`src/rtl/hyper_axi_bist_pkg.sv`:
```
// Shared types, LFSR constants and step function for the HyperBus AXI BIST master.
package hyper_axi_bist_pkg;

    localparam int unsigned PkgAddrWidth = 32;
    localparam int unsigned PkgDataWidth = 64;
    localparam int unsigned PkgIdWidth   = 6;

    localparam logic [31:0] LfsrPoly        = 32'h8020_0003;
    localparam logic [31:0] LfsrDefaultSeed = 32'h1;

    typedef enum logic [2:0] {IDLE, WR_AW, WR_W, WR_B, RD_AR, RD_R, DONE} state_e;

    typedef struct packed {
        logic [PkgIdWidth-1:0]     aw_id;
        logic [PkgAddrWidth-1:0]   aw_addr;
        logic [7:0]                aw_len;
        logic [2:0]                aw_size;
        logic [1:0]                aw_burst;
        logic                      aw_valid;
        logic [PkgDataWidth-1:0]   w_data;
        logic [PkgDataWidth/8-1:0] w_strb;
        logic                      w_last;
        logic                      w_valid;
        logic                      b_ready;
        logic [PkgIdWidth-1:0]     ar_id;
        logic [PkgAddrWidth-1:0]   ar_addr;
        logic [7:0]                ar_len;
        logic [2:0]                ar_size;
        logic [1:0]                ar_burst;
        logic                      ar_valid;
        logic                      r_ready;
    } bist_axi_req_t;

    typedef struct packed {
        logic                    aw_ready;
        logic                    w_ready;
        logic [PkgIdWidth-1:0]   b_id;
        logic [1:0]              b_resp;
        logic                    b_valid;
        logic                    ar_ready;
        logic [PkgIdWidth-1:0]   r_id;
        logic [PkgDataWidth-1:0] r_data;
        logic [1:0]              r_resp;
        logic                    r_last;
        logic                    r_valid;
    } bist_axi_rsp_t;

    // Galois form, right shift: feedback taps applied when bit 0 falls out.
    function automatic logic [31:0] next_lfsr(input logic [31:0] s);
        return (s >> 1) ^ (s[0] ? LfsrPoly : 32'h0);
    endfunction

endpackage

```
`src/rtl/hyper_axi_bist_lfsr.sv`:
```
// 32-bit pattern LFSR: load has priority over enable; a zero seed loads the default seed.
module hyper_axi_bist_lfsr
    import hyper_axi_bist_pkg::*;
(
    input  logic        clk_i,
    input  logic        rst_n,
    input  logic        load_i,
    input  logic        en_i,
    input  logic [31:0] seed_i,
    output logic [31:0] state_o
);

    logic [31:0] lfsr_q, lfsr_d;

    always_comb begin
        lfsr_d = lfsr_q;
        if (load_i) begin
            lfsr_d = (seed_i == 32'h0) ? LfsrDefaultSeed : seed_i;
        end else if (en_i) begin
            lfsr_d = next_lfsr(lfsr_q);
        end
    end

    always_ff @(posedge clk_i or posedge rst_n) begin
        if (rst_n) begin
            lfsr_q <= LfsrDefaultSeed;
        end else begin
            lfsr_q <= lfsr_d;
        end
    end

    assign state_o = lfsr_q;

endmodule

```
`src/rtl/hyper_axi_bist.sv`:
```
// AXI4 BIST master: writes an LFSR pattern over a window in INCR bursts, reads back and compares.
// One transaction outstanding, stalls on AXI handshakes; HYPER_AXI_BIST_INJECT_EN adds a one-bit error injector.
module hyper_axi_bist
    import hyper_axi_bist_pkg::*;
#(
    parameter int unsigned AxiAddrWidth = 32,
    parameter int unsigned AxiDataWidth = 64,
    parameter int unsigned AxiIdWidth   = 6,
    parameter int unsigned MaxBurstLen  = 16,
    parameter type axi_req_t = hyper_axi_bist_pkg::bist_axi_req_t,
    parameter type axi_rsp_t = hyper_axi_bist_pkg::bist_axi_rsp_t
) (
    input  logic                    clk_i,
    input  logic                    rst_n,
`ifdef HYPER_AXI_BIST_INJECT_EN
    input  logic                    inject_i,
`endif
    input  logic                    start_i,
    input  logic [AxiAddrWidth-1:0] base_addr_i,
    input  logic [AxiAddrWidth-1:0] length_i,
    input  logic [31:0]             seed_i,
    output axi_req_t                axi_req_o,
    input  axi_rsp_t                axi_rsp_i,
    output logic                    busy_o,
    output logic                    done_o,
    output logic                    error_o,
    output logic [15:0]             err_count_o,
    output logic [AxiAddrWidth-1:0] first_err_addr_o
);

    localparam int unsigned BeatShift = $clog2(AxiDataWidth / 8);
    localparam int unsigned AlignBits = $clog2(MaxBurstLen * AxiDataWidth / 8);
    localparam logic [AxiAddrWidth-1:0] MaxBeats = AxiAddrWidth'(MaxBurstLen);

    state_e                  state_q, state_d;
    logic [AxiAddrWidth-1:0] base_q, base_d, addr_q, addr_d;
    logic [AxiAddrWidth-1:0] total_q, total_d, rem_q, rem_d;
    logic [AxiAddrWidth-1:0] first_err_q, first_err_d;
    logic [31:0]             seed_q, seed_d;
    logic [7:0]              beat_q, beat_d;
    logic [15:0]             err_cnt_q, err_cnt_d;
    logic                    error_q, error_d;

    logic                    lfsr_load, lfsr_en;
    logic [31:0]             lfsr_seed, lfsr_state;
    logic [AxiAddrWidth-1:0] burst_beats, burst_bytes, rd_beat_addr;
    logic [7:0]              ax_len;
    logic [AxiDataWidth-1:0] exp_beat, wr_beat;
    logic [AxiIdWidth-1:0]   axi_id;
    logic                    cfg_bad, last_burst, rd_bad;
    logic                    unused_rsp;

    assign axi_id       = '0;
    assign unused_rsp   = ^{axi_rsp_i.b_id, axi_rsp_i.r_id};
    assign burst_beats  = (rem_q > MaxBeats) ? MaxBeats : rem_q;
    assign burst_bytes  = burst_beats << BeatShift;
    assign ax_len       = 8'(burst_beats - 1'b1);
    assign last_burst   = (rem_q == burst_beats);
    assign rd_beat_addr = addr_q + (AxiAddrWidth'(beat_q) << BeatShift);
    assign exp_beat     = {(AxiDataWidth / 32){lfsr_state}};
    assign rd_bad       = (axi_rsp_i.r_data != exp_beat) || (axi_rsp_i.r_resp != 2'b00);
    assign cfg_bad      = (length_i == '0) || (length_i[BeatShift-1:0] != '0)
                       || (base_addr_i[AlignBits-1:0] != '0);
    // seed_i is only live on the start cycle; the read phase replays the latched copy
    assign lfsr_seed    = (state_q == IDLE) ? seed_i : seed_q;

`ifdef HYPER_AXI_BIST_INJECT_EN
    logic armed_q, armed_d, w_hs;
    assign w_hs    = (state_q == WR_W) && axi_rsp_i.w_ready;
    assign armed_d = armed_q ? !w_hs : inject_i;
    assign wr_beat = {exp_beat[AxiDataWidth-1:1], exp_beat[0] ^ armed_q};

    always_ff @(posedge clk_i or posedge rst_n) begin
        if (rst_n) armed_q <= 1'b0;
        else       armed_q <= armed_d;
    end
`else
    assign wr_beat = exp_beat;
`endif

    hyper_axi_bist_lfsr u_lfsr (
        .clk_i   (clk_i),
        .rst_n   (rst_n),
        .load_i  (lfsr_load),
        .en_i    (lfsr_en),
        .seed_i  (lfsr_seed),
        .state_o (lfsr_state)
    );

    always_comb begin
        state_d     = state_q;
        base_d      = base_q;
        addr_d      = addr_q;
        total_d     = total_q;
        rem_d       = rem_q;
        seed_d      = seed_q;
        beat_d      = beat_q;
        err_cnt_d   = err_cnt_q;
        error_d     = error_q;
        first_err_d = first_err_q;
        lfsr_load   = 1'b0;
        lfsr_en     = 1'b0;

        axi_req_o          = '0;
        axi_req_o.aw_id    = axi_id;
        axi_req_o.aw_addr  = addr_q;
        axi_req_o.aw_len   = ax_len;
        axi_req_o.aw_size  = 3'(BeatShift);
        axi_req_o.aw_burst = 2'b01;
        axi_req_o.w_data   = wr_beat;
        axi_req_o.w_strb   = '1;
        axi_req_o.w_last   = (beat_q == ax_len);
        axi_req_o.ar_id    = axi_id;
        axi_req_o.ar_addr  = addr_q;
        axi_req_o.ar_len   = ax_len;
        axi_req_o.ar_size  = 3'(BeatShift);
        axi_req_o.ar_burst = 2'b01;

        unique case (state_q)
            IDLE: begin
                if (start_i) begin
                    error_d     = cfg_bad;
                    err_cnt_d   = '0;
                    first_err_d = '0;
                    base_d      = base_addr_i;
                    addr_d      = base_addr_i;
                    total_d     = length_i >> BeatShift;
                    rem_d       = length_i >> BeatShift;
                    seed_d      = seed_i;
                    lfsr_load   = !cfg_bad;
                    state_d     = cfg_bad ? DONE : WR_AW;
                end
            end
            WR_AW: begin
                axi_req_o.aw_valid = 1'b1;
                beat_d = '0;
                if (axi_rsp_i.aw_ready) state_d = WR_W;
            end
            WR_W: begin
                axi_req_o.w_valid = 1'b1;
                if (axi_rsp_i.w_ready) begin
                    lfsr_en = 1'b1;
                    beat_d  = beat_q + 8'd1;
                    if (beat_q == ax_len) state_d = WR_B;
                end
            end
            WR_B: begin
                axi_req_o.b_ready = 1'b1;
                if (axi_rsp_i.b_valid) begin
                    if (axi_rsp_i.b_resp != 2'b00) error_d = 1'b1;
                    if (last_burst) begin
                        addr_d    = base_q;
                        rem_d     = total_q;
                        lfsr_load = 1'b1;
                        state_d   = RD_AR;
                    end else begin
                        addr_d  = addr_q + burst_bytes;
                        rem_d   = rem_q - burst_beats;
                        state_d = WR_AW;
                    end
                end
            end
            RD_AR: begin
                axi_req_o.ar_valid = 1'b1;
                beat_d = '0;
                if (axi_rsp_i.ar_ready) state_d = RD_R;
            end
            RD_R: begin
                axi_req_o.r_ready = 1'b1;
                if (axi_rsp_i.r_valid) begin
                    lfsr_en = 1'b1;
                    beat_d  = beat_q + 8'd1;
                    if (rd_bad) begin
                        error_d = 1'b1;
                        if (err_cnt_q != 16'hFFFF) err_cnt_d = err_cnt_q + 16'd1;
                        if (err_cnt_q == '0)       first_err_d = rd_beat_addr;
                    end
                    if (axi_rsp_i.r_last) begin
                        addr_d  = addr_q + burst_bytes;
                        rem_d   = rem_q - burst_beats;
                        state_d = last_burst ? DONE : RD_AR;
                    end
                end
            end
            DONE:    state_d = IDLE;
            default: state_d = IDLE;
        endcase
    end

    always_ff @(posedge clk_i or posedge rst_n) begin
        if (rst_n) begin
            state_q     <= IDLE;
            base_q      <= '0;
            addr_q      <= '0;
            total_q     <= '0;
            rem_q       <= '0;
            seed_q      <= '0;
            beat_q      <= '0;
            err_cnt_q   <= '0;
            error_q     <= 1'b0;
            first_err_q <= '0;
        end else begin
            state_q     <= state_d;
            base_q      <= base_d;
            addr_q      <= addr_d;
            total_q     <= total_d;
            rem_q       <= rem_d;
            seed_q      <= seed_d;
            beat_q      <= beat_d;
            err_cnt_q   <= err_cnt_d;
            error_q     <= error_d;
            first_err_q <= first_err_d;
        end
    end

    assign busy_o           = (state_q != IDLE);
    assign done_o           = (state_q == DONE);
    assign error_o          = error_q;
    assign err_count_o      = err_cnt_q;
    assign first_err_addr_o = first_err_q;

endmodule

```
`config.mk`:
```
export PLATFORM = asap7
export DESIGN_NAME = hyper_axi_bist
export DESIGN_NICKNAME = d
export VERILOG_FILES = /design/src/rtl/hyper_axi_bist_pkg.sv /design/src/rtl/hyper_axi_bist_lfsr.sv /design/src/rtl/hyper_axi_bist.sv
export SDC_FILE = /design/constraint.sdc
export NUM_CORES = 1
export LEC_CHECK = 0
export ABC_CLOCK_PERIOD_IN_PS = 1989
export BUFFER_PORTS_ARGS = -buffer_cell BUFx2_ASAP7_75t_R
export CAP_MARGIN = 5
export CORE_MARGIN = 0.5
export CORE_UTILIZATION = 60
export CORNER = TC
export DETAILED_ROUTE_END_ITERATION = 16
export PLACE_DENSITY = 0.95
export SETUP_SLACK_MARGIN = 10.0
export SLEW_MARGIN = 30
export SYNTH_ARGS = -nofsm -noshare
export SYNTH_HDL_FRONTEND = slang
export SYNTH_SLANG_ARGS = --single-unit
```
`constraint.sdc`:
```
# times in ps, capacitances in fF
create_clock -name clk_i -period 1989 [get_ports clk_i]
set_input_delay 0 -clock clk_i [delete_from_list [all_inputs] [get_ports clk_i]]
set_output_delay 0 -clock clk_i [all_outputs]
set_load 5 [all_outputs]
```
==> Word level (Yosys, flattened, before mapping) <==
Cells that the tools add are included.
{ "op_classes": {"n_addsub": 6, "magnitude_cmp": 1, "eq_ne": 22, "bitwise": 1, "reduce_logical": 25, "muxes": 61} }
{ "op_table": {"columns": ["operator", "count"], "rows": [
  ["two-way mux 32 bit", 20],
  ["one-hot mux 32 bit (3 select lines)", 2],
  ["zero test 32 bit", 2],
  ["two-way mux 16 bit", 4],
  ["inequality test 64 bit", 1],
  ["one-hot mux 32 bit (2 select lines)", 1],
  ["adder 32 x 11 -> 32 bit", 1],
  ["adder 32 bit", 1],
  ["== test 32 bit", 1],
  ["> comparator 32 x 5 -> 1 bit (second input constant)", 1],
  ["one-hot mux 16 bit (2 select lines)", 1],
  ["subtractor 32 bit", 1],
  ["bitwise XOR 31 x 32 -> 32 bit", 1],
  ["two-way mux 3 bit", 10],
  ["inequality test 2 bit (second input constant)", 12],
  ["one-hot mux 8 bit (3 select lines)", 1],
  ["one-hot mux 3 bit (6 select lines)", 1],
  ["adder 16 x 1 -> 16 bit (second input constant)", 1],
  ["zero test 16 bit", 1],
  ["two-way mux 8 bit", 2],
  ["inequality test 16 bit (second input constant)", 1],
  ["two-way mux 1 bit", 15],
  ["AND reduction 5 bit", 3],
  ["nonzero test 3 bit", 4],
  ["other kinds (19)", 28]
]} }
{ "totals": {"out_inout_bits": 231, "in_bits": 185, "reg_bits": 249, "elab_cells": 127} }

==> Depth between registers and ports, before layout <==
Gate-level depths: netlist of the first run.
{ "depth": {"word_depth": 7, "ltp_mapped": 16, "mapped_depth_nobuf": 16} }

==> Cells and area by module <==
Synthesis of the first run repeated with hierarchy kept, for this count alone.
{ "unflattened": {"cells_unflattened": 1899, "hier_area_um2": 249.551} }
{ "by_module_without_submodules": {"columns": ["module", "cells_per_inst", "instances", "area_per_inst_um2"], "rows": [
  ["hyper_axi_bist", 1706, 1, 223.482],
  ["hyper_axi_bist_lfsr", 193, 1, 26.069]
]} }

==> Least setup slack after synthesis of the first run <==
Ideal clock, no wire load.
{ "synth_path": {"path_kind": "register to register", "from": "register addr_q[3]", "to": "register first_err_q[28] (netlist: first_err_addr_o[28])", "path_buffers": 0, "path_stages_with_launch": 17, "t_arrival_ps": 571.5, "setup_ps": 19.6, "path_slack_ps": 1398.0, "synth_period_minus_slack_ps": 591.0, "cell_sequence": "DFFASRHQNx1 > OR2x2 > FAx1 > FAx1 > MAJx2 > MAJx2 > MAJx2 > MAJx2 > FAx1 > INVx1 > OR3x2 > OR2x2 > OR3x1 > OR3x1 > XNOR2x2 > AND3x1 > AO21x1"} }
{ "synth_between": {"elab_chain_len": 5} }
{ "synth_lines": {"columns": ["element", "line", "rtl"], "rows": [
  ["from (decl)", "hyper_axi_bist.sv:36", "logic [AxiAddrWidth-1:0] base_q, base_d, addr_q, addr_d;"],
  ["from (signal assigned)", "hyper_axi_bist.sv:205", "addr_q <= addr_d;"],
  ["adder 32 x 11 -> 32 bit", "hyper_axi_bist.sv:59", "assign rd_beat_addr = addr_q + (AxiAddrWidth'(beat_q) << BeatShift);"],
  ["two-way mux 32 bit", "hyper_axi_bist.sv:176", "if (err_cnt_q == '0) first_err_d = rd_beat_addr;"],
  ["two-way mux 32 bit", "hyper_axi_bist.sv:173", "if (rd_bad) begin"],
  ["two-way mux 32 bit", "hyper_axi_bist.sv:170", "if (axi_rsp_i.r_valid) begin"],
  ["one-hot mux 32 bit (2 select lines)", "hyper_axi_bist.sv:119", "unique case (state_q)"],
  ["to (signal assigned)", "hyper_axi_bist.sv:212", "first_err_q <= first_err_d;"],
  ["to (decl)", "hyper_axi_bist.sv:38", "logic [AxiAddrWidth-1:0] first_err_q, first_err_d;"]
]} }
No other way between the ends. The select of a mux whose other input is x is not followed.
A chain may end at the register's enable or synchronous reset.

==> Worst setup path in the final report of the first run <==
{ "layout_path": {"from": "register state_q[1]", "to": "register addr_q[16]"} }
{ "layout_between": {"elab_chain_len": 3} }
{ "layout_lines": {"columns": ["element", "line", "rtl"], "rows": [
  ["from (decl)", "hyper_axi_bist.sv:35", "state_e state_q, state_d;"],
  ["from (signal assigned)", "hyper_axi_bist.sv:203", "state_q <= state_d;"],
  ["== test 3 bit (tied with other cells)", "hyper_axi_bist.sv:119", null],
  ["inequality test 2 bit (no source line) / nonzero test 3 bit (equally long branches)", null, null],
  ["AND reduction 5 bit (no source line)", null, null]
]} }
Several ways; a longest one is shown, not always the timed one.

==> results of run 1 <==
==> cell type report <==
class / count / area (um^2)
tie cells: 279 / 12.2
flip-flops and latches: 249 / 94.4
multi-input cells: 1141 / 124
fillers: 1502 / 81.7
inverters: 197 / 8.69
clock inverters: 2 / 0.175
repair buffers: 921 / 68.8
well taps: 148 / 4.32
clock buffers: 54 / 8.34
==> Yosys cell counts (all sizes together) <==
cell type / count
AND3: 47
TIELO: 1
AOI221: 3
OR3: 49
XOR2: 28
NOR3: 4
AO31: 1
AO32: 16
OR5: 10
FA: 5
INV: 197
OR4: 28
AO22: 41
NOR2: 62
AND2: 41
AOI22: 18
XNOR2: 58
AND5: 14
AOI211: 6
OAI21: 23
AND4: 59
OR2: 54
OA211: 40
MAJ: 9
OA221: 1
BUF: 220
OA31: 1
NAND2: 140
AOI21: 57
TIEHI: 1
OAI22: 18
NAND3: 4
DFFASRHQN: 249
AO21: 132
OA21: 137
OA222: 1
OA22: 8
AO221: 26
==> worst min-delay path by stage <==
| stage | to | slack, ps | depth (start not counted) |
|---|---|---|---|
| CTS | beat_q[0] | -37 | 5 |
| global placement | base_q[15] | 30 | 2 |
| floorplan | u_lfsr.state_o[0] | 10 | 2 |
| global route | total_q[23] | 1 | 7 |
| finish | total_q[23] | 1 | 7 |
| detailed placement | seed_q[17] | 30 | 2 |
==> critical path, stage by stage (launching register included) <==
cell	delay (ps)
DFFASRHQNx1	94
INVx2	40
OR3x1	101
INVx1	23
BUFx3	51
AO22x1	67
NAND2x1	112
BUFx3	77
AO21x1	33
AO21x1	20
AO21x1	19
AO32x1	29
==> sequential cells by signal, indices dropped and copies added (netlist names) <==
| name | count |
|---|---|
| addr_q | 32 |
| base_q | 32 |
| beat_q | 8 |
| err_count_o | 16 |
| error_o | 1 |
| first_err_addr_o | 32 |
| rem_q | 32 |
| seed_q | 32 |
| state_q | 3 |
| total_q | 29 |
| u_lfsr.state_o | 32 |
==> power breakdown <==
part           internal, mW  leakage (nW)  switching [mW]
clock network        0.0786          11.3          0.0577
registers             0.230          44.5          0.0799
logic                 0.283           191           0.341
total                 0.591           246           0.479
==> cells by family (layout without fill, tap and decap cells) <==
kind of cell    Yosys count  count (layout)  share of synthesized area
flops                   249             249                      0.386
compound gates          529             529                      0.243
fa+ha+maj                14              14                    0.00900
other cells               2             279                   0.000358
simple gates            512             512                      0.197
buf+inv                 417            1174                      0.108
xor+xnor                 86              86                     0.0573
==> routing by layer <==
layer / GRT usage / wire length [um] / vias up
M4: 0.0594 / 1490 / 673
M2: 0.429 / 2020 / 12100
M5: 0.0736 / 571 / 16
M3: 0.406 / 4040 / 3297
M1: - / - / 7854
M6: 0 / 6 / 5
M7: 0 / 8 / -
==> what timing repair did <==
action / 4_1_cts / 5_1_grt
hold endpoints to repair: 278 / 42
endpoints found under the setup margin: 0 / 0
hold buffers: 492 / 44
==> flow_metrics.py, run 1 <==
metrics = {
    "cells_and_area": {
        "final_cell_mix": "917 x BUFx2, 263 x TIEHIx1, 249 x DFFASRHQNx1",
        "fin_cells": 2991,
        "final_nets": 3009,
        "area_growth_pct": 31.1,
        "fin_area_um2": 321,
        "num_antenna_cells": 0,
        "final_core_util": 0.797,
        "drive_gt1_frac": 0.479,
        "final_common_cell": "BUFx2",
    },
    "critical_path": {
        "path_class": "flip-flop to flip-flop",
        "startpoint_type": "flip-flop",
        "r2r_slack_ps": 1272,
        "r2r_cells": 11,
        "endpoint_kind": "flip-flop",
        "worstPathArrival_ps": 804,
        "crit-reg2reg-launch": "state_q[1]",
        "r2r-end": "addr_q[16]",
        "crit_required_ps": 2077,
        "crit_path_end": "addr_q[16]",
        "path_max_fanout": 39,
        "startpoint": "state_q[1]",
    },
    "pwr": {
        "leakage_nw": 246,
        "vdd_drop_max_v": 0.00120,
        "cellPowerDensity_nw_per_um2": 3340,
        "fin_total_pwr_mw": 1.07,
    },
    "die": {
        "core_um2": 402,
        "rows": 74,
        "die_h_um": 21.2,
        "fp.dieW_um": 21.2,
        "ios": 416,
        "dieArea_um2": 449,
        "start_util": 0.608,
    },
    "global_routing": {
        "grt_pass1_wl_um": 11400,
        "grt_util_all_layers": 0.197,
        "grt_start_max_net_pins": 170,
        "grt_pass1_vias": 21200,
        "grt_remaining_overflow": 0,
    },
    "clocking": {
        "clk_pin_slew_ps": 18,
        "cts.sinks": 249,
        "numCtsBuffers": 30,
        "clk_latency_ps": 109,
        "htreeDepth": 1,
        "cts_buffer_depth": 3,
        "cts_tree": "done",
        "root_buffer": "BUFx4",
        "cts_setup_buffers": 0,
    },
    "place": {
        "place_ws_ps": 1296,
        "placed_cell_area_um2": 272,
        "dp_cells": 2395,
        "place_congestion": 0.616,
        "dpl.hpwl_um": 4610,
        "portBuffers": 373,
    },
    "timing": {
        "max_freq_ghz": 1.40,
        "clock_skew_ps": 9.13,
        "slew_violations": 0,
        "fin_setup_tns_ps": 0,
        "fin_crit_sh": 0.360,
        "rsz0062_at_grt": "false",
        "tightestPinTransition_ps": 240,
        "maxSlewHeadroom": 0.249,
        "whs_ps": 1.38,
        "finalHoldViolations": 0,
        "period_needed_ps": 717,
        "setup_viol": 0,
        "setup_ws_ps": 1272,
    },
    "routing": {
        "drc_errors": 0,
        "drt_iter0_markers": 714,
        "ant_nets": 0,
        "dr_total_vias": 23900,
        "first_pass_iters": 4,
        "wl_um": 8130,
        "avgRoutedWirePerCell_um": 2.72,
        "post_drt_via_cell_ratio": 8.00,
    },
    "worst_hold_path": {
        "worstHoldPathType": "primary input to flip-flop",
        "hp-start": "length_i[26]",
    },
    "logic_synthesis": {
        "synth_warnings": 1,
        "synth_area_leaders": "DFFASRHQNx1 39%, OA21x2 5.7%, BUFx2 5.4%",
        "ys_types": 56,
        "yosysTopAreaCellShare": 0.386,
        "syn_inst": 1809,
        "synth_area_per_cell_um2": 0.135,
        "yosysTopAreaCell": "DFFASRHQNx1",
        "ys_seq_elements": 249,
        "mappedNetlistArea_um2": 245,
        "yosysSeqAreaShare": 0.386,
    },
    "job": {
        "maxCapViolations": 0,
    },
    "status": {
        "status": "finished, final reports clean",
    },
}
No activity file was read; power rests on OpenSTA's default activity.
==> run 2, diff against run 1 <==
ABC_CLOCK_PERIOD_IN_PS = 625   (was 1989)
CORE_UTILIZATION = 51   (was 60)
PLACE_DENSITY = 0.9   (was 0.95)
clock period = 625 ps   (was 1989 ps; I/O delays follow)
==> flow_metrics.py, run 2 (synthesized netlist as in run 1, its figures left out) <==
metrics = {
    "timing": {
        "clock_skew_ps": 8.78,
        "setup_ws_ps": 35.3,
        "rsz0062_at_grt": "false",
        "maxSlewHeadroom": 0.352,
        "tightestPinTransition_ps": 207,
        "period_needed_ps": 590,
        "setup_viol": 0,
        "fin_setup_tns_ps": 0,
        "max_freq_ghz": 1.70,
        "slew_violations": 0,
        "finalHoldViolations": 0,
        "whs_ps": 2.36,
        "fin_crit_sh": 0.944,
    },
    "routing": {
        "avgRoutedWirePerCell_um": 2.49,
        "wl_m4_um": 1160,
        "wl_m3_um": 3510,
        "drc_errors": 0,
        "wl_m2_um": 2100,
        "ant_nets": 0,
        "wl_um": 7070,
        "post_drt_via_cell_ratio": 7.61,
        "drt_iter0_markers": 534,
        "first_pass_iters": 4,
        "dr_total_vias": 21600,
    },
    "pwr": {
        "vdd_drop_max_v": 0.00605,
        "leakage_nw": 236,
        "cellPowerDensity_nw_per_um2": 10400,
        "fin_total_pwr_mw": 3.23,
    },
    "place": {
        "placed_cell_area_um2": 274,
        "portBuffers": 373,
        "dpl.hpwl_um": 4800,
        "dp_cells": 2422,
        "place_ws_ps": 42.8,
        "place_congestion": 0.613,
    },
    "critical_path": {
        "worstPathArrival_ps": 656,
        "endpoint_kind": "flip-flop",
        "path_max_fanout": 6,
        "path_class": "flip-flop to flip-flop",
        "startpoint_type": "flip-flop",
        "crit_required_ps": 691,
    },
    "clocking": {
        "numCtsBuffers": 16,
        "cts_tree": "done",
        "htreeDepth": 1,
        "clk_latency_ps": 88,
        "clk_pin_slew_ps": 16,
        "cts_setup_buffers": 0,
        "root_buffer": "BUFx8",
        "cts_buffer_depth": 3,
        "cts.sinks": 249,
        "cts_hold_buf": 381,
    },
    "die": {
        "dieArea_um2": 525,
        "core_um2": 471,
        "fp.dieW_um": 22.9,
        "die_h_um": 22.9,
        "rows": 80,
        "start_util": 0.519,
        "ios": 416,
    },
    "status": {
        "status": "finished, final reports clean",
    },
    "global_routing": {
        "grt_util_all_layers": 0.157,
        "grt_pass1_wl_um": 10700,
        "grt_remaining_overflow": 0,
        "grt_pass1_vias": 19800,
        "grt_start_max_net_pins": 154,
    },
    "cells_and_area": {
        "final_core_util": 0.656,
        "drive_gt1_frac": 0.446,
        "final_cell_mix": "755 x BUFx2, 263 x TIEHIx1, 249 x DFFASRHQNx1",
        "seq_area_um2": 94.4,
        "fin_area_um2": 309,
        "final_common_cell": "BUFx2",
        "num_antenna_cells": 0,
        "num-fill-cells": 2086,
        "area_growth_pct": 26.4,
        "fin_cells": 2835,
        "multi_input_comb_area_um2": 124,
        "final_nets": 2856,
    },
    "job": {
        "maxCapViolations": 0,
    },
    "worst_hold_path": {
        "worstHoldPathType": "primary input to async pin",
    },
}
## run 2: cell count changes in the layout (fill, tap and decap cells not counted), moves of 2 or more
cell / before / now
BUFx4: 3 / 0
INVx6: 0 / 2
BUFx6f: 1 / 8
BUFx3: 6 / 16
BUFx16f: 2 / 14
BUFx2: 917 / 755
BUFx8: 42 / 8
INVx4: 3 / 0
## run 2: per-layer routing
metal / share of wire / vias up / GRT usage
M5: 0.043 / 2 / 0.0376
M6: 0 / 0 / 0
M7: 0 / - / 0
M3: 0.50 / 2336 / 0.327
M1: - / 7531 / -
M2: 0.30 / 11300 / 0.355
M4: 0.16 / 369 / 0.0485
## run 2: worst max-delay path: stages (launching register included)
cell and delay [ps]:
DFFASRHQNx1 61, OR2x2 29, FAx1 29, FAx1 34, MAJx2 36, MAJx2 31
MAJx2 30, MAJx2 30, FAx1 33, INVx1 20, OR3x2 45, OR2x2 31
OR3x1 47, OR3x1 40, XNOR2x2 31, AND3x1 24, AO21x1 16
## run 2: area by class of cell
cell class | count | area share
tie cells | 279 | 0.0395
inverters | 197 | 0.0283
repair buffers | 782 | 0.190
clock buffers | 23 | 0.0194
well taps | 160 | 0.0151
multi-input cells | 1141 | 0.400
flip-flops and latches | 249 | 0.305
clock inverters | 4 | 0.00203
## run 2: power breakdown
part / internal, mW / total [mW] / switching [mW] / leakage, nW
Combinational: 0.855 / 1.89 / 1.03 / 182
Clock: 0.204 / 0.379 / 0.175 / 9.73
Sequential: 0.731 / 0.963 / 0.233 / 44.5
Total: 1.79 / 3.23 / 1.44 / 236
## run 2: final timing paths
check	startpoint	endpoint	slack [ps]	cells past startpoint
max	beat_q[0]	first_err_addr_o[28]	35	16
min reg2reg	rem_q[31]	rem_q[31]	61	1
min	rst_n	u_lfsr.state_o[0]	2	7
max in group asynchronous	rst_n	first_err_addr_o[18]	463	10
max reg2reg	beat_q[0]	first_err_addr_o[28]	35	16
min in group clk_i	length_i[12]	rem_q[9]	3	5
==> run 3, diff against run 2 <==
ABC_CLOCK_PERIOD_IN_PS = 690   (was 625)
CORE_UTILIZATION = 60   (was 51)
PLACE_DENSITY = 0.95   (was 0.9)
SKIP_LAST_GASP = 1   (was unset)
clock period = 690 ps   (was 625 ps; I/O delays follow)
==> flow_metrics.py, run 3 (synthesized netlist as in run 1, its figures left out) <==
metrics = {
    "status": {
        "status": "complete, but fails checks",
        "violations": "negative hold slack",
    },
    "global_routing": {
        "grt_start_max_net_pins": 126,
        "grt_pass1_vias": 21000,
        "grt_remaining_overflow": 0,
        "grt_util_all_layers": 0.195,
        "grt_pass1_wl_um": 11300,
    },
    "routing": {
        "wl_um": 7750,
        "drt_iter0_markers": 745,
        "drc_errors": 0,
        "ant_nets": 0,
        "first_pass_iters": 6,
        "post_drt_via_cell_ratio": 7.78,
        "wl_m3_um": 3840,
        "wl_m2_um": 2060,
        "dr_total_vias": 23300,
        "avgRoutedWirePerCell_um": 2.59,
        "wl_m4_um": 1400,
    },
    "pwr": {
        "vdd_drop_max_v": 0.00380,
        "cellPowerDensity_nw_per_um2": 9490,
        "leakage_nw": 248,
    },
    "critical_path": {
        "r2r_slack_ps": 50,
        "r2r-end": "first_err_addr_o[28]",
        "endpoint_kind": "flip-flop",
        "path_class": "flip-flop to flip-flop",
        "crit_required_ps": 778,
        "startpoint_type": "flip-flop",
        "crit-reg2reg-launch": "addr_q[3]",
        "r2r_cells": 16,
        "worstPathArrival_ps": 728,
        "path_max_fanout": 6,
    },
    "timing": {
        "fin_setup_tns_ps": 0,
        "rsz0062_at_grt": "false",
        "slew_violations": 0,
        "fin_crit_sh": 0.928,
        "whs_ps": -0.105,
        "clock_skew_ps": 8.36,
        "period_needed_ps": 640,
        "tightestPinTransition_ps": 272,
        "finalHoldViolations": 1,
        "maxSlewHeadroom": 0.150,
        "setup_viol": 0,
        "max_freq_ghz": 1.56,
    },
    "clocking": {
        "htreeDepth": 1,
        "cts.sinks": 249,
        "root_buffer": "BUFx4",
        "clk_pin_slew_ps": 18,
        "cts_buffer_depth": 3,
        "numCtsBuffers": 30,
        "clk_latency_ps": 106,
        "cts_setup_buffers": 0,
        "cts_tree": "done",
    },
    "die": {
        "dieArea_um2": 449,
        "ios": 416,
        "start_util": 0.608,
        "fp.dieW_um": 21.2,
        "rows": 74,
        "core_um2": 402,
        "die_h_um": 21.2,
    },
    "cells_and_area": {
        "num_antenna_cells": 0,
        "area_growth_pct": 31.1,
        "final_core_util": 0.797,
        "multi_input_comb_area_um2": 124,
        "num-fill-cells": 1597,
        "final_nets": 3014,
        "seq_area_um2": 94.4,
        "final_common_cell": "BUFx2",
        "final_cell_mix": "916 x BUFx2, 263 x TIEHIx1, 249 x DFFASRHQNx1",
        "drive_gt1_frac": 0.479,
    },
    "place": {
        "portBuffers": 373,
        "dpl.hpwl_um": 4690,
        "place_congestion": 0.623,
    },
    "worst_hold_path": {
        "worstHoldPathType": "primary input to async pin",
    },
    "job": {
        "maxCapViolations": 0,
    },
}
==> run 3: cell types whose count changed in the layout (fill, tap and decap cells not counted), moves of 2 or more <==
cell | before | now
BUFx8 | 8 | 38
BUFx2 | 755 | 916
BUFx12f | 0 | 2
BUFx6f | 8 | 3
BUFx4 | 0 | 3
BUFx3 | 16 | 9
BUFx16f | 14 | 2
==> run 3: area by class of cell <==
class,instances,share of cell area
Sequential cell,249,0.294
Timing Repair Buffer,926,0.217
Inverter,197,0.0272
Multi-Input combinational cell,1141,0.386
Tie cell,279,0.0380
Clock inverter,1,0.000227
Clock buffer,50,0.0238
Tap cell,148,0.0135
==> run 3: worst max path at each step <==
stage	startpoint	end	slack (ps)	cells after the start
2_1_floorplan	addr_q[3]	first_err_addr_o[28]	99	16
3_3_place_gp	addr_q[3]	first_err_addr_o[28]	71	16
3_5_place_dp	addr_q[3]	first_err_addr_o[28]	62	16
4_1_cts	addr_q[3]	first_err_addr_o[28]	59	16
5_1_grt	addr_q[3]	first_err_addr_o[28]	37	16
6_report	addr_q[3]	first_err_addr_o[28]	50	16
==> run 3: repair_timing <==
item / 4_1_cts / 5_1_grt
hold endpoints to repair: 280 / 37
hold buffers: 491 / 44
endpoints found under the setup margin: 0 / 0
==> run 3: critical path, cell delays in order, from the launching register on <==
cell and delay (ps):
DFFASRHQNx1 80, OR2x2 36, FAx1 28, FAx1 35
MAJx2 36, MAJx2 31, MAJx2 30, MAJx2 30
FAx1 45, INVx1 24, OR3x2 47, OR2x2 31
OR3x1 48, OR3x1 39, XNOR2x2 30, AND3x1 25
AO21x1 20
==> run 3: report_power, final <==
part	internal (mW)	switching, mW	total (mW)
combinational	0.825	0.968	1.79
clock	0.207	0.160	0.366
sequential	0.662	0.224	0.886
total	1.69	1.35	3.05
==> run 3: metrics by stage <==
| stage | power (mW) | hold WS, ps | setup WS (ps) | cell area [um^2] | instances |
|---|---|---|---|---|---|
| 6_report | 3.05 | -0.105 | 49.6 | 321 | 2991 |
| 4_1_cts | 2.94 | -34.4 | 58.7 | 316 | 2943 |
| 5_1_grt | 3.11 | -1.58 | 36.8 | 321 | 2991 |
| 3_5_place_dp | 2.43 | 29.7 | 61.7 | 272 | 2401 |
| 2_1_floorplan | 2.24 | 10.4 | 99.0 | 257 | 2086 |
| 3_3_place_gp | 2.40 | 29.6 | 71.4 | 272 | 2399 |
==> run 3: routing by layer <==
metal / track usage / part of all wire / vias to the layer above
M1: - / - / 7858
M2: 0.430 / 0.27 / 12000
M5: 0.0650 / 0.059 / 2
M4: 0.0600 / 0.18 / 502
M6: 0 / 0 / 2
M7: 0 / 0.00039 / -
M3: 0.403 / 0.50 / 2939
